Note: the PDK is modified. The flow below ran on ASAP7 with modified .lib files, in which the cells' delays, pin capacitances and power were randomly rescaled. The results are therefore not those of the original ASAP7. The other PDK files (.lef, .gds, wire RC) are unchanged.

### src/rtl/display_scan_controller.sv
// Four-digit multiplexed display scanner with double-dabble BCD conversion once per frame.
// Optional LEADING_ZERO_BLANK_EN turns off anodes of leading zero digits (units never blanked).
module display_scan_controller (
  input  logic       clock,
  input  logic       reset,
  input  logic       scan_tick,
  input  logic       control,
  input  logic [2:0] cod_frecuencia,
  input  logic [9:0] corriente,
  output logic [3:0] selec_digito,
  output logic [3:0] digito,
  output logic       conv_busy
);

  localparam int unsigned VAL_W  = 10;
  localparam int unsigned BCD_W  = 16;
  localparam int unsigned ITER_W = 4;
  localparam int unsigned IDX_W  = 2;
  localparam logic [ITER_W-1:0] LAST_ITER = ITER_W'(VAL_W - 1);

  localparam logic [1:0] IDLE  = 2'd0;
  localparam logic [1:0] LOAD  = 2'd1;
  localparam logic [1:0] SHIFT = 2'd2;
  localparam logic [1:0] DONE  = 2'd3;

  logic [1:0]        state, state_n;
  logic [IDX_W-1:0]  idx, idx_n;
  logic [VAL_W-1:0]  sreg, sreg_n;
  logic [BCD_W-1:0]  acc, acc_n, adj;
  logic [ITER_W-1:0] iter, iter_n;
  logic [BCD_W-1:0]  buffer, buffer_n;
  logic              valid, valid_n;
  logic [BCD_W-1:0]  frame;
  logic              frame_valid;
  logic [VAL_W-1:0]  freq_val, src_val;
  logic [BCD_W-1:0]  show_buf, show_shifted;
  logic              show_valid, blank;
  logic [3:0]        anode, nib;

  // Frequency code to displayed value
  always_comb begin
    freq_val = VAL_W'(0);
    case (cod_frecuencia)
      3'd0: freq_val = VAL_W'(10);
      3'd1: freq_val = VAL_W'(20);
      3'd2: freq_val = VAL_W'(50);
      3'd3: freq_val = VAL_W'(100);
      3'd4: freq_val = VAL_W'(200);
      3'd5: freq_val = VAL_W'(300);
      3'd6: freq_val = VAL_W'(500);
      default: freq_val = VAL_W'(1000);
    endcase
  end

  assign src_val = control ? freq_val : corriente;

  // Add-3 correction applied to every BCD nibble before each shift
  always_comb begin
    adj = acc;
    for (int i = 0; i < 4; i++) begin
      if (adj[4*i +: 4] >= 4'd5) adj[4*i +: 4] = adj[4*i +: 4] + 4'd3;
    end
  end

  always_comb begin
    state_n  = state;
    sreg_n   = sreg;
    acc_n    = acc;
    iter_n   = iter;
    buffer_n = buffer;
    valid_n  = valid;
    case (state)
      IDLE: begin
        if (scan_tick && (idx == IDX_W'(3))) state_n = LOAD;
      end
      LOAD: begin
        sreg_n  = src_val;
        acc_n   = BCD_W'(0);
        iter_n  = ITER_W'(0);
        state_n = SHIFT;
      end
      SHIFT: begin
        acc_n  = {adj[BCD_W-2:0], sreg[VAL_W-1]};
        sreg_n = {sreg[VAL_W-2:0], 1'b0};
        iter_n = iter + ITER_W'(1);
        if (iter == LAST_ITER) state_n = DONE;
      end
      DONE: begin
        buffer_n = acc;
        valid_n  = 1'b1;
        state_n  = IDLE;
      end
      default: state_n = IDLE;
    endcase
  end

  // A new frame (index 0) latches the latest buffer so frames never mix conversions
  always_comb begin
    idx_n        = idx + IDX_W'(1);
    show_buf     = (idx_n == IDX_W'(0)) ? buffer : frame;
    show_valid   = (idx_n == IDX_W'(0)) ? valid : frame_valid;
    show_shifted = show_buf >> {idx_n, 2'b00};
    nib          = 4'(show_shifted);
`ifdef LEADING_ZERO_BLANK_EN
    blank = (idx_n != IDX_W'(0)) && (show_shifted == BCD_W'(0));
`else
    blank = 1'b0;
`endif
    anode = (show_valid && !blank) ? ~(4'b0001 << idx_n) : 4'b1111;
  end

  always_ff @(posedge clock) begin
    if (reset) begin
      state        <= IDLE;
      idx          <= IDX_W'(3);
      sreg         <= VAL_W'(0);
      acc          <= BCD_W'(0);
      iter         <= ITER_W'(0);
      buffer       <= BCD_W'(0);
      valid        <= 1'b0;
      frame        <= BCD_W'(0);
      frame_valid  <= 1'b0;
      selec_digito <= 4'b1111;
      digito       <= 4'd0;
      conv_busy    <= 1'b0;
    end else begin
      state     <= state_n;
      sreg      <= sreg_n;
      acc       <= acc_n;
      iter      <= iter_n;
      buffer    <= buffer_n;
      valid     <= valid_n;
      conv_busy <= (state_n != IDLE);
      if (scan_tick) begin
        idx          <= idx_n;
        selec_digito <= anode;
        digito       <= nib;
        if (idx_n == IDX_W'(0)) begin
          frame       <= buffer;
          frame_valid <= valid;
        end
      end
    end
  end

endmodule

### config.mk
export PLATFORM = asap7
export DESIGN_NAME = display_scan_controller
export DESIGN_NICKNAME = d
export VERILOG_FILES = /design/src/rtl/display_scan_controller.sv
export SDC_FILE = /design/constraint.sdc
export NUM_CORES = 1
export LEC_CHECK = 0
export ABC_AREA = 1
export BC_NLDM_LIB_FILES = /design/modified/asap7sc7p5t_AO_RVT_FF_nldm_211120.lib /design/modified/asap7sc7p5t_INVBUF_RVT_FF_nldm_220122.lib /design/modified/asap7sc7p5t_OA_RVT_FF_nldm_211120.lib /design/modified/asap7sc7p5t_SIMPLE_RVT_FF_nldm_211120.lib /design/modified/asap7sc7p5t_SEQ_RVT_FF_nldm_220123.lib
export BUFFER_PORTS_ARGS = -buffer_cell BUFx2_ASAP7_75t_R
export CAP_MARGIN = 30
export CELL_PAD_IN_SITES_DETAIL_PLACEMENT = 2
export CELL_PAD_IN_SITES_GLOBAL_PLACEMENT = 2
export CORE_UTILIZATION = 40
export CORNER = BC
export CTS_CLUSTER_SIZE = 28
export DETAILED_ROUTE_END_ITERATION = 7
export GPL_ROUTABILITY_DRIVEN = 0
export PLACE_DENSITY_LB_ADDON = 0.1
export SLEW_MARGIN = 10
export SYNTH_ARGS = -nofsm -noshare
export SYNTH_HDL_FRONTEND = slang
export SYNTH_SLANG_ARGS = --single-unit
### constraint.sdc
# times in ps, capacitances in fF
create_clock -name clock -period 95 [get_ports clock]
set_input_delay 4.75 -clock clock [delete_from_list [all_inputs] [get_ports clock]]
set_output_delay 4.75 -clock clock [all_outputs]
set_load 2 [all_outputs]
### asap7_excerpts/config.mk
# Excerpt of asap7/config.mk
# A value set with ?= is a default, which the design's own settings replace.
export DONT_USE_CELLS          = *x1p*_ASAP7* *xp*_ASAP7*
export DONT_USE_CELLS          += SDF* ICG*
export IO_PLACER_H             ?= M4
export IO_PLACER_V             ?= M5
export PLACE_DENSITY ?= 0.60
export MIN_ROUTING_LAYER       ?= M2
export MIN_CLK_ROUTING_LAYER   ?= M4
export MAX_ROUTING_LAYER       ?= M7
### asap7_excerpts/tech.lef
# Excerpt of asap7/lef/asap7_tech_1x_201209.lef
LAYER M1
  TYPE ROUTING ;
  DIRECTION VERTICAL ;
  PITCH 0.036 ;
  WIDTH 0.018 ;
END M1
LAYER M2
  TYPE ROUTING ;
  DIRECTION HORIZONTAL ;
  WIDTH 0.018 ;
  PITCH 0.045 0.036 ;
END M2
LAYER M3
  TYPE ROUTING ;
  DIRECTION VERTICAL ;
  PITCH 0.036 ;
  WIDTH 0.018 ;
END M3
LAYER M4
  TYPE ROUTING ;
  DIRECTION HORIZONTAL ;
  PITCH 0.048 ;
  WIDTH 0.024 ;
END M4
LAYER M5
  TYPE ROUTING ;
  DIRECTION VERTICAL ;
  PITCH 0.048 ;
  WIDTH 0.024 ;
END M5
LAYER M6
  TYPE ROUTING ;
  DIRECTION HORIZONTAL ;
  PITCH 0.064 ;
  WIDTH 0.032 ;
END M6
LAYER M7
  TYPE ROUTING ;
  DIRECTION VERTICAL ;
  PITCH 0.064 ;
  WIDTH 0.032 ;
  TYPE ROUTING ;
  DIRECTION VERTICAL ;
END M7
# Excerpt of asap7/lef/asap7sc7p5t_28_R_1x_220121a.lef
SITE asap7sc7p5t
  CLASS CORE ;
  SIZE 0.054 BY 0.270 ;
END asap7sc7p5t
### asap7_excerpts/setRC.tcl
# Excerpt of asap7/setRC.tcl
# kohm/um and fF/um, for estimates until the routed wires are extracted.
set_layer_rc -layer M2 -resistance 4.62311E-02 -capacitance 1.84542E-01
set_layer_rc -layer M3 -resistance 3.63251E-02 -capacitance 1.53955E-01
set_layer_rc -layer M4 -resistance 2.03083E-02 -capacitance 1.89434E-01
set_layer_rc -layer M5 -resistance 1.93005E-02 -capacitance 1.71593E-01
set_layer_rc -layer M6 -resistance 1.18619E-02 -capacitance 1.76146E-01
set_layer_rc -layer M7 -resistance 1.25311E-02 -capacitance 1.47030E-01
set_wire_rc -signal -resistance 3.23151E-02 -capacitance 1.73323E-01
set_wire_rc -clock -resistance 5.13971E-02 -capacitance 1.44549E-01
### asap7_excerpts/modified/cells.lib
/* modified .lib (not the original values) */
/* Excerpt of the modified library that the flow read. Cells: for some kinds of gate, the type with
   the most instances after synthesis of run 1. It also covers part of the worst setup path after
   layout of run 1. Some of that path's arcs have their delay table, with only the index points near
   the path's slews and loads. Of an arc's conditions, only those that set its delay on the path are
   kept. The other tables are samples, cut to their first index points. All files have the units and
   conditions of the first. Everything else is left out. */
/* /design/modified/asap7sc7p5t_AO_RVT_FF_nldm_211120.lib (modified) */
library (asap7sc7p5t_AO_RVT_FF_nldm_211120) {
  delay_model : table_lookup;
  capacitive_load_unit (1,ff);
  leakage_power_unit : "1pW";
  time_unit : "1ps";
  voltage_unit : "1V";
  nom_voltage : 0.77;
  lu_table_template (delay_template_7x7_x1) {
    variable_1 : input_net_transition;
    variable_2 : total_output_net_capacitance;
  }
  power_lut_template (power_template_7x7_x1) {
    variable_1 : input_transition_time;
    variable_2 : total_output_net_capacitance;
  }
  cell (AOI21x1_ASAP7_75t_R) {
    area : 0.11664;
    leakage_power () {
      value : 90.4877;
    }
    pin (Y) {
      direction : output;
      function : "(!A1 * !B) + (!A2 * !B)";
      timing () {
        related_pin : "A2";
        timing_sense : negative_unate;
        timing_type : combinational;
        cell_rise (delay_template_7x7_x1) {
          index_1 ("5, 10, 20");
          index_2 ("0.36, 0.72, 1.44");
          values ( \
            "5.16285, 5.90924, 7.36159", \
            "6.05713, 6.84486, 8.31698", \
            "7.32805, 8.25591, 9.95678" \
          );
        }
      }
      internal_power () {
        related_pin : "B";
        when : "(!A1 * !A2)";
        rise_power (power_template_7x7_x1) {
          index_1 ("5, 10, 20");
          index_2 ("0.36, 0.72");
          values ( \
            "0.406, 0.411977", \
            "0.399168, 0.402484", \
            "0.404474, 0.40566" \
          );
        }
      }
    }
    pin (A1) {
      direction : input;
      capacitance : 1.28938;
    }
    pin (A2) {
      direction : input;
      capacitance : 1.13336;
    }
    pin (B) {
      direction : input;
      capacitance : 1.29128;
    }
  }
}
/* /design/modified/asap7sc7p5t_INVBUF_RVT_FF_nldm_220122.lib (modified) */
library (asap7sc7p5t_INVBUF_RVT_FF_nldm_211120) {
  lu_table_template (delay_template_7x7_x1) {
    variable_1 : input_net_transition;
    variable_2 : total_output_net_capacitance;
  }
  cell (BUFx2_ASAP7_75t_R) {
    area : 0.0729;
    leakage_power () {
      value : 85.239;
    }
    pin (Y) {
      direction : output;
      function : "A";
    }
    pin (A) {
      direction : input;
      capacitance : 0.507797;
    }
  }
  cell (BUFx3_ASAP7_75t_R) {
    area : 0.08748;
    pin (Y) {
      direction : output;
      function : "A";
      timing () {
        related_pin : "A";
        timing_sense : positive_unate;
        timing_type : combinational;
        cell_rise (delay_template_7x7_x1) {
          index_1 ("5, 10, 20");
          index_2 ("5.76, 11.52, 23.04");
          values ( \
            "9.37773, 12.4603, 18.4242", \
            "10.2454, 13.3235, 19.2882", \
            "11.8288, 14.8819, 20.8486" \
          );
        }
      }
    }
    pin (A) {
      direction : input;
      capacitance : 0.610291;
    }
  }
  cell (INVx1_ASAP7_75t_R) {
    area : 0.04374;
    leakage_power () {
      value : 39.1394;
    }
    pin (Y) {
      direction : output;
      function : "!A";
    }
    pin (A) {
      direction : input;
      capacitance : 0.546973;
    }
  }
  cell (INVx4_ASAP7_75t_R) {
    area : 0.08748;
    pin (Y) {
      direction : output;
      function : "!A";
      timing () {
        related_pin : "A";
        timing_sense : negative_unate;
        timing_type : combinational;
        cell_fall (delay_template_7x7_x1) {
          index_1 ("10, 20, 40");
          index_2 ("2.88, 5.76");
          values ( \
            "4.59532, 6.3428", \
            "5.77538, 8.05495", \
            "7.22637, 10.3059" \
          );
        }
      }
    }
    pin (A) {
      direction : input;
      capacitance : 2.07464;
    }
  }
}
/* /design/modified/asap7sc7p5t_OA_RVT_FF_nldm_211120.lib (modified) */
library (asap7sc7p5t_OA_RVT_FF_nldm_211120) {
  lu_table_template (delay_template_7x7_x1) {
    variable_1 : input_net_transition;
    variable_2 : total_output_net_capacitance;
  }
  power_lut_template (power_template_7x7_x1) {
    variable_1 : input_transition_time;
    variable_2 : total_output_net_capacitance;
  }
  cell (OA21x2_ASAP7_75t_R) {
    area : 0.10206;
    leakage_power () {
      value : 139.704;
    }
    pin (Y) {
      direction : output;
      function : "(A1 * B) + (A2 * B)";
      internal_power () {
        related_pin : "B";
        when : "(!A1 * A2)";
        rise_power (power_template_7x7_x1) {
          index_1 ("5, 10, 20");
          index_2 ("1.44, 2.88");
          values ( \
            "0.278586, 0.291478", \
            "0.271016, 0.283053", \
            "0.264914, 0.273527" \
          );
        }
      }
    }
    pin (A1) {
      direction : input;
      capacitance : 0.667826;
    }
    pin (A2) {
      direction : input;
      capacitance : 0.700369;
    }
    pin (B) {
      direction : input;
      capacitance : 0.687227;
    }
  }
  cell (OAI21x1_ASAP7_75t_R) {
    area : 0.11664;
    pin (Y) {
      direction : output;
      function : "(!A1 * !A2) + (!B)";
      timing () {
        related_pin : "B";
        timing_sense : negative_unate;
        timing_type : combinational;
        when : "(!A1 * A2)";
        cell_fall (delay_template_7x7_x1) {
          index_1 ("5, 10, 20");
          index_2 ("0.72, 1.44");
          values ( \
            "3.84902, 4.76876", \
            "4.67047, 5.62035", \
            "5.80196, 7.04334" \
          );
        }
      }
    }
    pin (A1) {
      direction : input;
      capacitance : 1.33835;
    }
    pin (A2) {
      direction : input;
      capacitance : 1.16523;
    }
    pin (B) {
      direction : input;
      capacitance : 1.4892;
    }
  }
}
/* /design/modified/asap7sc7p5t_SIMPLE_RVT_FF_nldm_211120.lib (modified) */
library (asap7sc7p5t_SIMPLE_RVT_FF_nldm_250407) {
  lu_table_template (delay_template_7x7) {
    variable_1 : input_net_transition;
    variable_2 : total_output_net_capacitance;
  }
  cell (AND3x1_ASAP7_75t_R) {
    area : 0.08748;
    cell_leakage_power : 123.806;
    leakage_power () {
      value : 123.806;
    }
    pin (Y) {
      direction : output;
      function : "(A * B * C)";
      timing () {
        related_pin : "A";
        timing_sense : positive_unate;
        timing_type : combinational;
        cell_rise (delay_template_7x7) {
          index_1 ("5, 10, 20");
          index_2 ("0.72, 1.44, 2.88");
          values ( \
            "10.262, 11.9299, 14.7778", \
            "11.0801, 12.7387, 15.5822", \
            "12.7018, 14.3691, 17.2216" \
          );
        }
      }
    }
    pin (A) {
      direction : input;
      capacitance : 0.705588;
    }
    pin (B) {
      direction : input;
      capacitance : 0.661443;
    }
    pin (C) {
      direction : input;
      capacitance : 0.69705;
    }
  }
  cell (NAND2x1_ASAP7_75t_R) {
    area : 0.08748;
    cell_leakage_power : 78.1344;
    leakage_power () {
      value : 78.1344;
    }
    pin (Y) {
      direction : output;
      function : "(!A) + (!B)";
      timing () {
        related_pin : "A";
        timing_sense : negative_unate;
        timing_type : combinational;
        cell_rise (delay_template_7x7) {
          index_1 ("5, 10, 20");
          index_2 ("0.72, 1.44, 2.88");
          values ( \
            "6.97945, 8.78148, 12.2844", \
            "8.45458, 10.2674, 13.7941", \
            "11.0649, 13.2218, 16.8876" \
          );
        }
      }
    }
    pin (A) {
      direction : input;
      capacitance : 0.971082;
    }
    pin (B) {
      direction : input;
      capacitance : 0.972495;
    }
  }
  cell (NOR2x1_ASAP7_75t_R) {
    area : 0.08748;
    cell_leakage_power : 70.6443;
    leakage_power () {
      value : 70.6443;
    }
    pin (Y) {
      direction : output;
      function : "(!A * !B)";
    }
    pin (A) {
      direction : input;
      capacitance : 0.947813;
    }
    pin (B) {
      direction : input;
      capacitance : 0.960645;
    }
  }
  cell (NOR2x2_ASAP7_75t_R) {
    area : 0.1458;
    pin (Y) {
      direction : output;
      function : "(!A * !B)";
      timing () {
        related_pin : "B";
        timing_sense : negative_unate;
        timing_type : combinational;
        cell_rise (delay_template_7x7) {
          index_1 ("5, 10");
          index_2 ("5.76, 11.52");
          values ( \
            "8.43302, 13.7415", \
            "9.51691, 14.843" \
          );
        }
      }
    }
    pin (A) {
      direction : input;
      capacitance : 1.83423;
    }
    pin (B) {
      direction : input;
      capacitance : 1.93712;
    }
  }
  cell (OR2x2_ASAP7_75t_R) {
    area : 0.08748;
    cell_leakage_power : 156.995;
    leakage_power () {
      value : 156.995;
    }
    pin (Y) {
      direction : output;
      function : "(A) + (B)";
      timing () {
        related_pin : "A";
        timing_sense : positive_unate;
        timing_type : combinational;
        cell_rise (delay_template_7x7) {
          index_1 ("5, 10, 20");
          index_2 ("1.44, 2.88, 5.76");
          values ( \
            "9.71292, 11.3145, 14.1379", \
            "10.7742, 12.3716, 15.2003", \
            "12.7744, 14.3718, 17.193" \
          );
        }
      }
    }
    pin (A) {
      direction : input;
      capacitance : 0.499484;
    }
    pin (B) {
      direction : input;
      capacitance : 0.497677;
    }
  }
  cell (XNOR2x2_ASAP7_75t_R) {
    area : 0.16038;
    cell_leakage_power : 284.032;
    leakage_power () {
      value : 284.032;
    }
    pin (Y) {
      direction : output;
      function : "(A * B) + (!A * !B)";
      timing () {
        related_pin : "A";
        timing_sense : non_unate;
        timing_type : combinational;
        cell_rise (delay_template_7x7) {
          index_1 ("5, 10");
          index_2 ("1.44, 2.88, 5.76");
          values ( \
            "14.5147, 16.1019, 18.9514", \
            "15.3235, 16.9144, 19.7611" \
          );
        }
      }
    }
    pin (A) {
      direction : input;
      capacitance : 1.16882;
    }
    pin (B) {
      direction : input;
      capacitance : 1.09549;
    }
  }
}
/* /design/modified/asap7sc7p5t_SEQ_RVT_FF_nldm_220123.lib (modified) */
library (asap7sc7p5t_SEQ_RVT_FF_nldm_220123) {
  lu_table_template (delay_template_7x7) {
    variable_1 : input_net_transition;
    variable_2 : total_output_net_capacitance;
  }
  power_lut_template (passive_power_template_7x1) {
    variable_1 : input_transition_time;
  }
  cell (DFFHQNx1_ASAP7_75t_R) {
    area : 0.2916;
    leakage_power () {
      value : 218.512;
    }
    pin (QN) {
      direction : output;
      function : "IQN";
    }
    pin (CLK) {
      direction : input;
      capacitance : 0.417608;
      internal_power () {
        when : "(!D * !QN)";
        fall_power (passive_power_template_7x1) {
          index_1 ("5, 10, 20");
          values ( \
            "1.04381, 1.03539, 1.02789" \
          );
        }
      }
    }
    pin (D) {
      direction : input;
      capacitance : 0.49708;
    }
    ff (IQN,IQNN) {
      clocked_on : "CLK";
      next_state : "!D";
    }
  }
  cell (DFFHQNx2_ASAP7_75t_R) {
    area : 0.30618;
    pin (QN) {
      direction : output;
      function : "IQN";
      timing () {
        related_pin : "CLK";
        timing_sense : non_unate;
        timing_type : rising_edge;
        cell_rise (delay_template_7x7) {
          index_1 ("5, 10");
          index_2 ("1.44, 2.88, 5.76, 11.52");
          values ( \
            "22.0483, 24.207, 27.6465, 33.193", \
            "22.9258, 25.0831, 28.5352, 34.0874" \
          );
        }
      }
    }
    pin (CLK) {
      direction : input;
      capacitance : 0.417567;
    }
    pin (D) {
      direction : input;
      capacitance : 0.497242;
    }
    ff (IQN,IQNN) {
      clocked_on : "CLK";
      next_state : "!D";
    }
  }
}
The following results are with the modified .lib, not the original.
# Cells and area after synthesis of run 1, for the excerpt's cell types
# synth_cell_usage
cell	n	area_um2
DFFHQNx1	73	21.287
INVx1	60	2.624
OA21x2	42	4.287
OAI21x1	38	4.432
AOI21x1	29	3.383
NOR2x1	24	2.100
NAND2x1	21	1.837
BUFx2	21	1.531
AND3x1	18	1.575
OR2x2	8	0.700
XNOR2x2	4	0.642
NOR2x2	3	0.437
BUFx3	2	0.175
INVx4	2	0.175
other types (18)	98	11.183
all cells	443	56.366

# Slew, load and delay along the final worst setup path of run 1
# Loads are pin plus wire capacitance. Wire resistance can move a delay away from a plain table lookup.
# layout_path_start
path_kind	register -> register
launch_clock_arrival_ps	25.8
# layout_path_arcs
cell	pins	edge_in_out	wire_delay_in_ps	input_slew_ps	output_load_fF	arc_delay_ps	t_out_ps
DFFHQNx2	CLK to QN	rise to rise	0.0	9.7	5.71	28.3	54.0
INVx4	A to Y	rise to fall	0.3	16.5	3.76	5.9	60.2
NOR2x2	B to Y	fall to rise	0.3	7.5	8.84	11.1	71.6
BUFx6f	A to Y	rise to rise	1.6	22.5	14.27	10.1	83.3
BUFx3	A to Y	rise to rise	5.3	19.8	6.62	12.1	100.7
OAI21x1	B to Y	rise to fall	0.4	9.9	1.24	5.3	106.4
AOI21x1	A2 to Y	fall to rise	0.1	6.4	0.62	6.0	112.4
# layout_path_end
t_arrival_ps	112.5
required_ps	115.5
setup_slack_ps	3.0

The following results are with the modified .lib, not the original.
==> impl_metrics.ini, run 1 <==
[pwr]
ir_worst_vdd_uv = 13300
combPwrFrac_pct = 20.7
p_int_mw = 2.64
power_density_mw_per_mm2 = 53800
power_frac_clock_pct = 24.6
p_seq_share_pct = 54.6
switching_share_pct = 23.2
p_leak_nw = 53.6
p_sw_mw = 0.800

[global_routing]
grt_max_degree = 30
use_m3_pct = 15.6
grt_usage_pct = 7.45
gr-usage-m2_pct = 16.2
grt_pass1_vias = 3762
top_usage_layer = M2
grt_pass1_wl_mm = 1.81
grt_overflow = 0
grt_use_m4_pct = 1.66

[die]
die_area_sq_um = 192
boundaryPins = 26
core_sq_um = 137
rows = 43
die_w_um = 13.9
initial_utilization_pct = 41.1
die_h_um = 13.9

[route]
drc_errors = 0
avgRoutedWirePerCell_um = 1.87
vias = 3654
wirelength_mm = 1.10
ant_nets = 0
drtIter0Drc = 45
via_per_inst = 6.22
drt_pass1_iterations = 2

[placed_design]
dp_slack_ps = -0.356
port_buffers = 25
hpwlAfterDp_um = 827
dpl.cell_count = 551

[hold_path]
worstHoldPathType = in -> reg
hold_end = sreg[5]
min_path_cells = 5
hp-start = corriente[5]

[timing]
post-route-period-util_pct = 96.9
tightest_slew_ps = 43.4
finClkSkew_ps = 1.57
timing.final.ws_setup_ps = 2.96
fin_crit_ps = 92.0
setup_viol = 0
hold_violations = 0
max_freq_mhz = 10900
slew-limit-headroom_pct = 86.5
setup_tns_ps = 0
slew_viol_final = 0

[clock_network]
clk_latency_ps = 27
cts-buffers-inserted = 9
h-tree-depth = 3
clock-sinks = 73
cts_root_buffer = BUFx4
path_clk_slew_ps = 10
cts_buffer_depth = 2
cts_tree = done

[cells_and_area]
fin_cells = 587
num-nets-final = 513
drive_gt1_share_pct = 36.9
final_cell_mix = DFFHQNx1, INVx1, OA21x2, BUFx2, OAI21x1
syn_to_final_growth_pct = 13.6
n_antenna_cell = 0
layout_commonest_cell = DFFHQNx1

[critical_path]
cp_max_fo = 9
cp_data_required_time_ps = 115
reg2reg_from = state[0]
rr_worst_depth = 6
arrival_ps = 113
r2r-end = acc[13]
r2r_slack_ps = 3
critical_path_class = reg -> reg
start_kind = flip-flop
cp-end-kind = flip-flop

[logic_synthesis]
syn-num-nets = 460
synth_cells = 443
ys_warn_count = 1
synth_seq_cells = 73
synth_seq_area_share_pct = 37.8
syn_area_sq_um = 56.4
ys_types = 32
syn-mean-instance-area_sq_um = 0.127

[status]
outcome = complete, no violations

[job]
maxCapViolCount = 0
[critical path, stage by stage, from the launching register on]
cell	delay, ps
DFFHQNx2	28
INVx4	6
NOR2x2	11
BUFx6f	10
BUFx3	12
OAI21x1	5
AOI21x1	6
[area by class of cell]
class                   count  area (sq um)
flip-flops and latches     73          21.3
well taps                  86          2.51
clock inverters             5         0.437
repair buffers             73          6.18
multi-input cells         271          29.0
fillers                   916          73.3
inverters                  68          3.18
clock buffers              11          1.39
[registers in the layout, indices dropped and copies added, names as in the netlist]
signal and flops:
acc 16, buffer 16, frame 12, sreg 10
digito 4, iter 4, selec_digito 4, idx 2
state 2, conv_busy 1, frame_valid 1, valid 1
[power by group through the flow]
stage                     logic [mW]  registers [mW]  clock network [mW]
after global placement         0.675            1.92                   0
after global routing           0.746            1.88               0.892
after floorplan                0.597            1.91                   0
final                          0.714            1.88               0.848
after detailed placement       0.681            1.92                   0
after CTS                      0.704            1.88               0.858
[metrics by stage]
step	area, sq um	utilization, %	power (mW)	hold slack, ps
after floorplan	56.4	-	2.51	9.16
after CTS	63.7	46.4	3.44	0.284
after global routing	64.0	46.6	3.52	0.508
after detailed placement	60.7	44.2	2.61	17.4
after global placement	60.7	44.2	2.60	16.9
final	64.0	46.6	3.44	1.35
[logic make-up after synthesis]
logic type / Yosys count / share of synthesized area, %
xor gates and xnor gates: 6 / 1.71
buffers and inverters: 99 / 10.8
AOI/OAI and AO/OA: 157 / 30.7
and+or+nand+nor: 108 / 19.1
DFF: 73 / 37.8
[synthesized netlist by cell type]
cell	count	share of area [%]
XNOR2x2	4	1.1
OA22x2	1	0.26
OA211x2	9	1.9
AND2x4	1	0.26
AOI221x1	1	0.36
INVx4	2	0.31
OAI21x1	38	7.9
AOI211x1	1	0.31
AND2x2	14	2.2
OR3x1	2	0.31
DFFHQNx1	73	38
NAND2x1	21	3.3
AO21x1	28	4.3
NOR2x1	24	3.7
XOR2x2	2	0.57
INVx1	60	4.7
NOR2x2	3	0.78
AOI21x1	29	6.0
BUFx2	21	2.7
OR4x1	2	0.36
OR2x2	8	1.2
BUFx12f	1	0.47
NOR3x1	12	3.4
BUFx4f	3	0.62
OAI22x1	8	2.1
INVx3	1	0.13
NAND2x2	3	0.78
AND3x1	18	2.8
BUFx6f	4	1.0
BUFx3	2	0.31
INVx2	5	0.52
OA21x2	42	7.6
[how the worst max path moves through the flow]
stage                  start      end  slack [ps]
finish              state[0]  acc[13]           3
global placement    state[0]  iter[1]           2
global route        state[0]  acc[13]        -0.2
floorplan           state[0]  acc[12]           8
detailed placement  state[0]  iter[1]        -0.4
CTS                 state[0]  sreg[9]         0.4
[metal layers]
metal / wire (um) / share of wire (%)
M6: 0 / 0
M7: 0 / 0
M3: 563 / 51
M4: 32 / 2.9
M2: 475 / 43
M5: 26 / 2.4
[timing repair]
action	in CTS	in global routing
endpoints found under the hold margin	22	0
setup buffers	0	3
setup endpoints to repair	0	11
gates resized for setup	0	2
hold buffers	17	0
No activity file was read; power rests on OpenSTA's default activity.
==> run 2: changes to the inputs <==
--- a/config.mk
+++ b/config.mk
@@ -9,7 +9,7 @@
 export BC_NLDM_LIB_FILES = /design/modified/asap7sc7p5t_AO_RVT_FF_nldm_211120.lib /design/modified/asap7sc7p5t_INVBUF_RVT_FF_nldm_220122.lib /design/modified/asap7sc7p5t_OA_RVT_FF_nldm_211120.lib /design/modified/asap7sc7p5t_SIMPLE_RVT_FF_nldm_211120.lib /design/modified/asap7sc7p5t_SEQ_RVT_FF_nldm_220123.lib
 export BUFFER_PORTS_ARGS = -buffer_cell BUFx2_ASAP7_75t_R
 export CAP_MARGIN = 30
-export CELL_PAD_IN_SITES_DETAIL_PLACEMENT = 2
+export CELL_PAD_IN_SITES_DETAIL_PLACEMENT = 1
 export CELL_PAD_IN_SITES_GLOBAL_PLACEMENT = 2
 export CORE_UTILIZATION = 40
 export CORNER = BC
The following results are with the modified .lib, not the original.
==> run 2 against run 1 <==
Sequential share of layout area rose by 0.13 points. Utilization fell by 0.18 points. First-iteration DRC count rose by 82%. Combinational power fell by 2%. Count of clock-buffer cells in the layout did not move. Cell area fell by 0.39%. Highest routed layer unchanged.
==> impl_metrics.ini, run 2 (synthesis results as in run 1) <==
[hold_path]
hold_end = sreg[3]
hp-start = corriente[3]
worstHoldPathType = in -> reg
min_path_cells = 5

[die]
initial_utilization_pct = 41.1
core_sq_um = 137
boundaryPins = 26
die_w_um = 13.9
die_area_sq_um = 192
die_h_um = 13.9
rows = 43

[timing]
setup_viol = 0
slew_viol_final = 0
post-route-period-util_pct = 95.8
hold_slack_ps = 1.58
tightest_slew_ps = 42.7
fin_crit_ps = 91.0
max_freq_mhz = 11000
hold_violations = 0
grt_setup_unrepaired = false
finClkSkew_ps = 1.51
slew-limit-headroom_pct = 86.6

[cells_and_area]
num-nets-final = 510
multiInputGateArea_sq_um = 29.0
top_regs = acc x16, buffer x16, frame x12
drive_gt1_share_pct = 36.5
syn_to_final_growth_pct = 13.1
num-fill-cells = 923
n_antenna_cell = 0
seq_area_sq_um = 21.3
layout_commonest_cell = DFFHQNx1
final_cell_mix = DFFHQNx1, INVx1, OA21x2

[pwr]
p_leak_nw = 53.3
p_total_mw = 3.42
ir_worst_vdd_uv = 13200
power_density_mw_per_mm2 = 53600

[critical_path]
arrival_ps = 111
cp-end-kind = flip-flop
critical_path_class = reg -> reg
r2r_slack_ps = 4
reg2reg_from = state[0]
cp_data_required_time_ps = 115
r2r-end = acc[5]
crit_slowest_cell = DFFHQNx2
path_cells = INVx4 > NOR2x2 > BUFx6f > BUFx3 > OAI21x1 > AOI21x1
cp_max_fo = 9
max_stage_delay_ps = 28
rr_worst_depth = 6
start_kind = flip-flop

[route]
via_per_inst = 6.13
vias = 3579
wl_m2_um = 445
avgRoutedWirePerCell_um = 1.73
drt_pass1_iterations = 4
m4RoutedLength_um = 34
wirelength_mm = 1.01
drtIter0Drc = 82
ant_nets = 0
wl_m3_um = 508
drc_errors = 0

[global_routing]
grt_max_degree = 30
grt_pass1_wl_mm = 1.71
grt_usage_pct = 6.94
grt_pass1_vias = 3570
grt_overflow = 0

[clock_network]
clock-sinks = 73
cts_buffer_depth = 2
cts_tree = done
cts-buffers-inserted = 9
clk_latency_ps = 26
path_clk_slew_ps = 10
cts_root_buffer = BUFx4
h-tree-depth = 3

[status]
outcome = complete, no violations

[job]
maxCapViolCount = 0

[placed_design]
port_buffers = 25
hpwlAfterDp_um = 791
-- run 2: how the worst max path moves through the flow --
stage | from | end | slack (ps) | depth (start not counted)
2_1_floorplan | state[0] | acc[12] | 8 | 7
3_3_place_gp | state[0] | iter[1] | 2 | 6
3_5_place_dp | state[0] | iter[1] | -0.2 | 6
4_1_cts | state[0] | iter[1] | 3 | 6
5_1_grt | state[1] | acc[14] | 0.07 | 6
6_report | state[0] | acc[5] | 4 | 6
-- run 2: area by class of cell --
type	instances	area share, %
repair buffers	70	9.33
multi-input cells	271	45.5
well taps	86	3.93
flip-flops and latches	73	33.4
inverters	68	4.96
clock buffers	11	2.17
clock inverters	5	0.686
-- run 2: worst max-delay path: cells and delay by family (launching register included) --
| family | cells | cell delay (ps) |
|---|---|---|
| AOI/OAI and AO/OA | 2 | 11 |
| buffers and inverters | 3 | 28 |
| DFF | 1 | 28 |
| and+or+nand+nor | 1 | 11 |
-- run 2: stage by stage --
step	TNS (ps)	worst slack [ps]	instance area [sq um]	util, %	std cells
global placement	0	1.70	60.7	44.2	551
global route	0	0.0661	63.8	46.4	584
CTS	0	2.65	63.6	46.3	582
finish	0	4.02	63.8	46.4	584
detailed placement	-0.167	-0.167	60.7	44.2	551
floorplan	0	8.10	56.4	-	443
-- run 2: power breakdown --
part	total, mW	leakage, nW	internal, mW	switching, mW
clock network	0.841	1.51	0.455	0.385
registers	1.88	17.1	1.84	0.0434
logic	0.698	34.7	0.342	0.355
-- run 2: per-layer routing --
layer	vias to the layer above	global-route usage, %	part of all wire, %
M1	1547	-	-
M2	1945	15.4	44
M3	68	14.2	50
M4	19	1.68	3.4
M5	0	2.53	2.4
M6	0	0	0
M7	-	0	0
-- run 2: what timing repair did --
action                                  4_1_cts  5_1_grt
hold buffers                                 15        0
hold endpoints to repair                     20        0
endpoints found under the setup margin        0        6
gates resized for setup                       0        1
setup buffers                                 0        2
==> run 3: changes to the inputs <==
==> constraint.sdc (replaced) <==
# times in ps, capacitances in fF
create_clock -name clock -period 95 [get_ports clock]
set_input_delay 9.5 -clock clock [delete_from_list [all_inputs] [get_ports clock]]
set_output_delay 9.5 -clock clock [all_outputs]
set_load 2 [all_outputs]
The following results are with the modified .lib, not the original.
==> run 3 against run 2 <==
Global-route usage is 0.069 points lower. Sequential power about the same. Via count shrank 1.0%. Clock skew hardly changed. Clock power is essentially flat. Critical path depth unchanged. Hold slack worse by 0.57 ps. Die area did not move. Power fell by 0.38%. Setup slack lost 0.60 ps.
==> impl_metrics.ini, run 3 (synthesis results as in run 1) <==
[die]
core_sq_um = 137
die_h_um = 13.9
rows = 43
die_area_sq_um = 192
initial_utilization_pct = 41.1
die_w_um = 13.9
boundaryPins = 26

[global_routing]
grt_pass1_wl_mm = 1.68
grt_pass1_vias = 3520
grt_overflow = 0
grt_usage_pct = 6.87
grt_max_degree = 30

[pwr]
power_frac_clock_pct = 24.7
p_int_mw = 2.62
ir_worst_vdd_uv = 13200
power_density_mw_per_mm2 = 54100
combPwrFrac_pct = 20.1
p_sw_mw = 0.783
p_leak_nw = 52.8
switching_share_pct = 23.0
p_total_mw = 3.40
p_seq_share_pct = 55.2

[cells_and_area]
n_antenna_cell = 0
num-nets-final = 498
final_cell_mix = DFFHQNx1, INVx1, OA21x2
num-fill-cells = 916
seq_area_sq_um = 21.3
syn_to_final_growth_pct = 11.6
top_regs = acc x16, buffer x16, frame x12
final_util_pct = 45.8
layout_commonest_cell = DFFHQNx1
design_area_sq_um = 62.9
drive_gt1_share_pct = 35.0
multiInputGateArea_sq_um = 29.0
fin_cells = 572

[critical_path]
start_kind = flip-flop
cp.depth = 6
cp-end-kind = flip-flop
critPathCapture = acc[5]
critPathBufInv = 3
reg2reg_from = state[0]
max_stage_delay_ps = 28
startpoint = state[0]
path_delay_family = buffers and inverters
crit_slowest_cell = DFFHQNx2
critical_path_class = reg -> reg
cp_data_required_time_ps = 115
path_cells = INVx4 > NOR2x2 > BUFx6f > BUFx3 > OAI21x1 > AOI21x1
rr_worst_depth = 6
arrival_ps = 112
r2r_slack_ps = 3
cp_max_fo = 9
r2r-end = acc[5]

[status]
outcome = complete, no violations

[route]
avgRoutedWirePerCell_um = 1.75
drt_pass1_iterations = 4
drtIter0Drc = 70
ant_nets = 0
via_per_inst = 6.19
drc_errors = 0
wirelength_mm = 1.00
vias = 3543

[hold_path]
worstHoldPathType = in -> reg
hp-start = corriente[2]

[clock_network]
clk_latency_ps = 26
cts_tree = done
clock-sinks = 73
cts_buffer_depth = 2
cts-buffers-inserted = 9
cts_root_buffer = BUFx4
path_clk_slew_ps = 10
h-tree-depth = 3

[timing]
setup_viol = 0
slew-limit-headroom_pct = 86.6
tightest_slew_ps = 42.7
hold_violations = 0
max_freq_mhz = 10900
slew_viol_final = 0
post-route-period-util_pct = 96.4
finClkSkew_ps = 1.52
timing.final.ws_setup_ps = 3.41
setup_tns_ps = 0
fin_crit_ps = 91.6
hold_slack_ps = 1.01

[placed_design]
dp_slack_ps = -0.167
placed_area_sq_um = 60.7
dpl.cell_count = 551
port_buffers = 25
hpwlAfterDp_um = 791

[job]
maxCapViolCount = 0
-- run 3: repair_timing --
action | in CTS | in global routing
resized for setup | 0 | 1
endpoints found under the hold margin | 3 | 0
hold buffers | 3 | 0
setup buffers | 0 | 2
endpoints found under the setup margin | 0 | 6
-- run 3: power by group through the flow --
stage / combinational, mW / clock (mW) / sequential (mW)
final: 0.683 / 0.842 / 1.88
after floorplan: 0.597 / 0 / 1.91
after global routing: 0.717 / 0.890 / 1.88
after CTS: 0.684 / 0.858 / 1.88
after detailed placement: 0.679 / 0 / 1.92
after global placement: 0.675 / 0 / 1.92
-- run 3: layer usage --
layer  global-route usage (%)  wire (um)
M6                          0          0
M3                       14.0        502
M4                       1.70         34
M7                          0          0
M2                       15.3        442
M5                       2.53         24
-- run 3: area by class of cell --
| class | instances | area share [%] |
|---|---|---|
| multi-input cells | 271 | 46.1 |
| repair buffers | 58 | 8.07 |
| flip-flops and latches | 73 | 33.9 |
| inverters | 68 | 5.03 |
| clock inverters | 5 | 0.696 |
| clock buffers | 11 | 2.20 |
| well taps | 86 | 3.99 |
-- run 3: worst register-to-register path, delay by kind of cell (launching register included) --
| kind | cells | stage delay, ps |
|---|---|---|
| buffers and inverters | 3 | 36 |
| DFF | 1 | 28 |
| AOI/OAI and AO/OA | 2 | 12 |
| and+or+nand+nor | 1 | 11 |
-- run 3: worst min-delay path by stage --
| stage | slack (ps) | depth (start not counted) | end |
|---|---|---|---|
| floorplan | 14 | 2 | sreg[8] |
| global placement | 21 | 1 | buffer[2] |
| detailed placement | 21 | 1 | buffer[1] |
| CTS | 0.2 | 4 | sreg[4] |
| global route | 0.2 | 4 | sreg[2] |
| finish | 1 | 4 | sreg[2] |
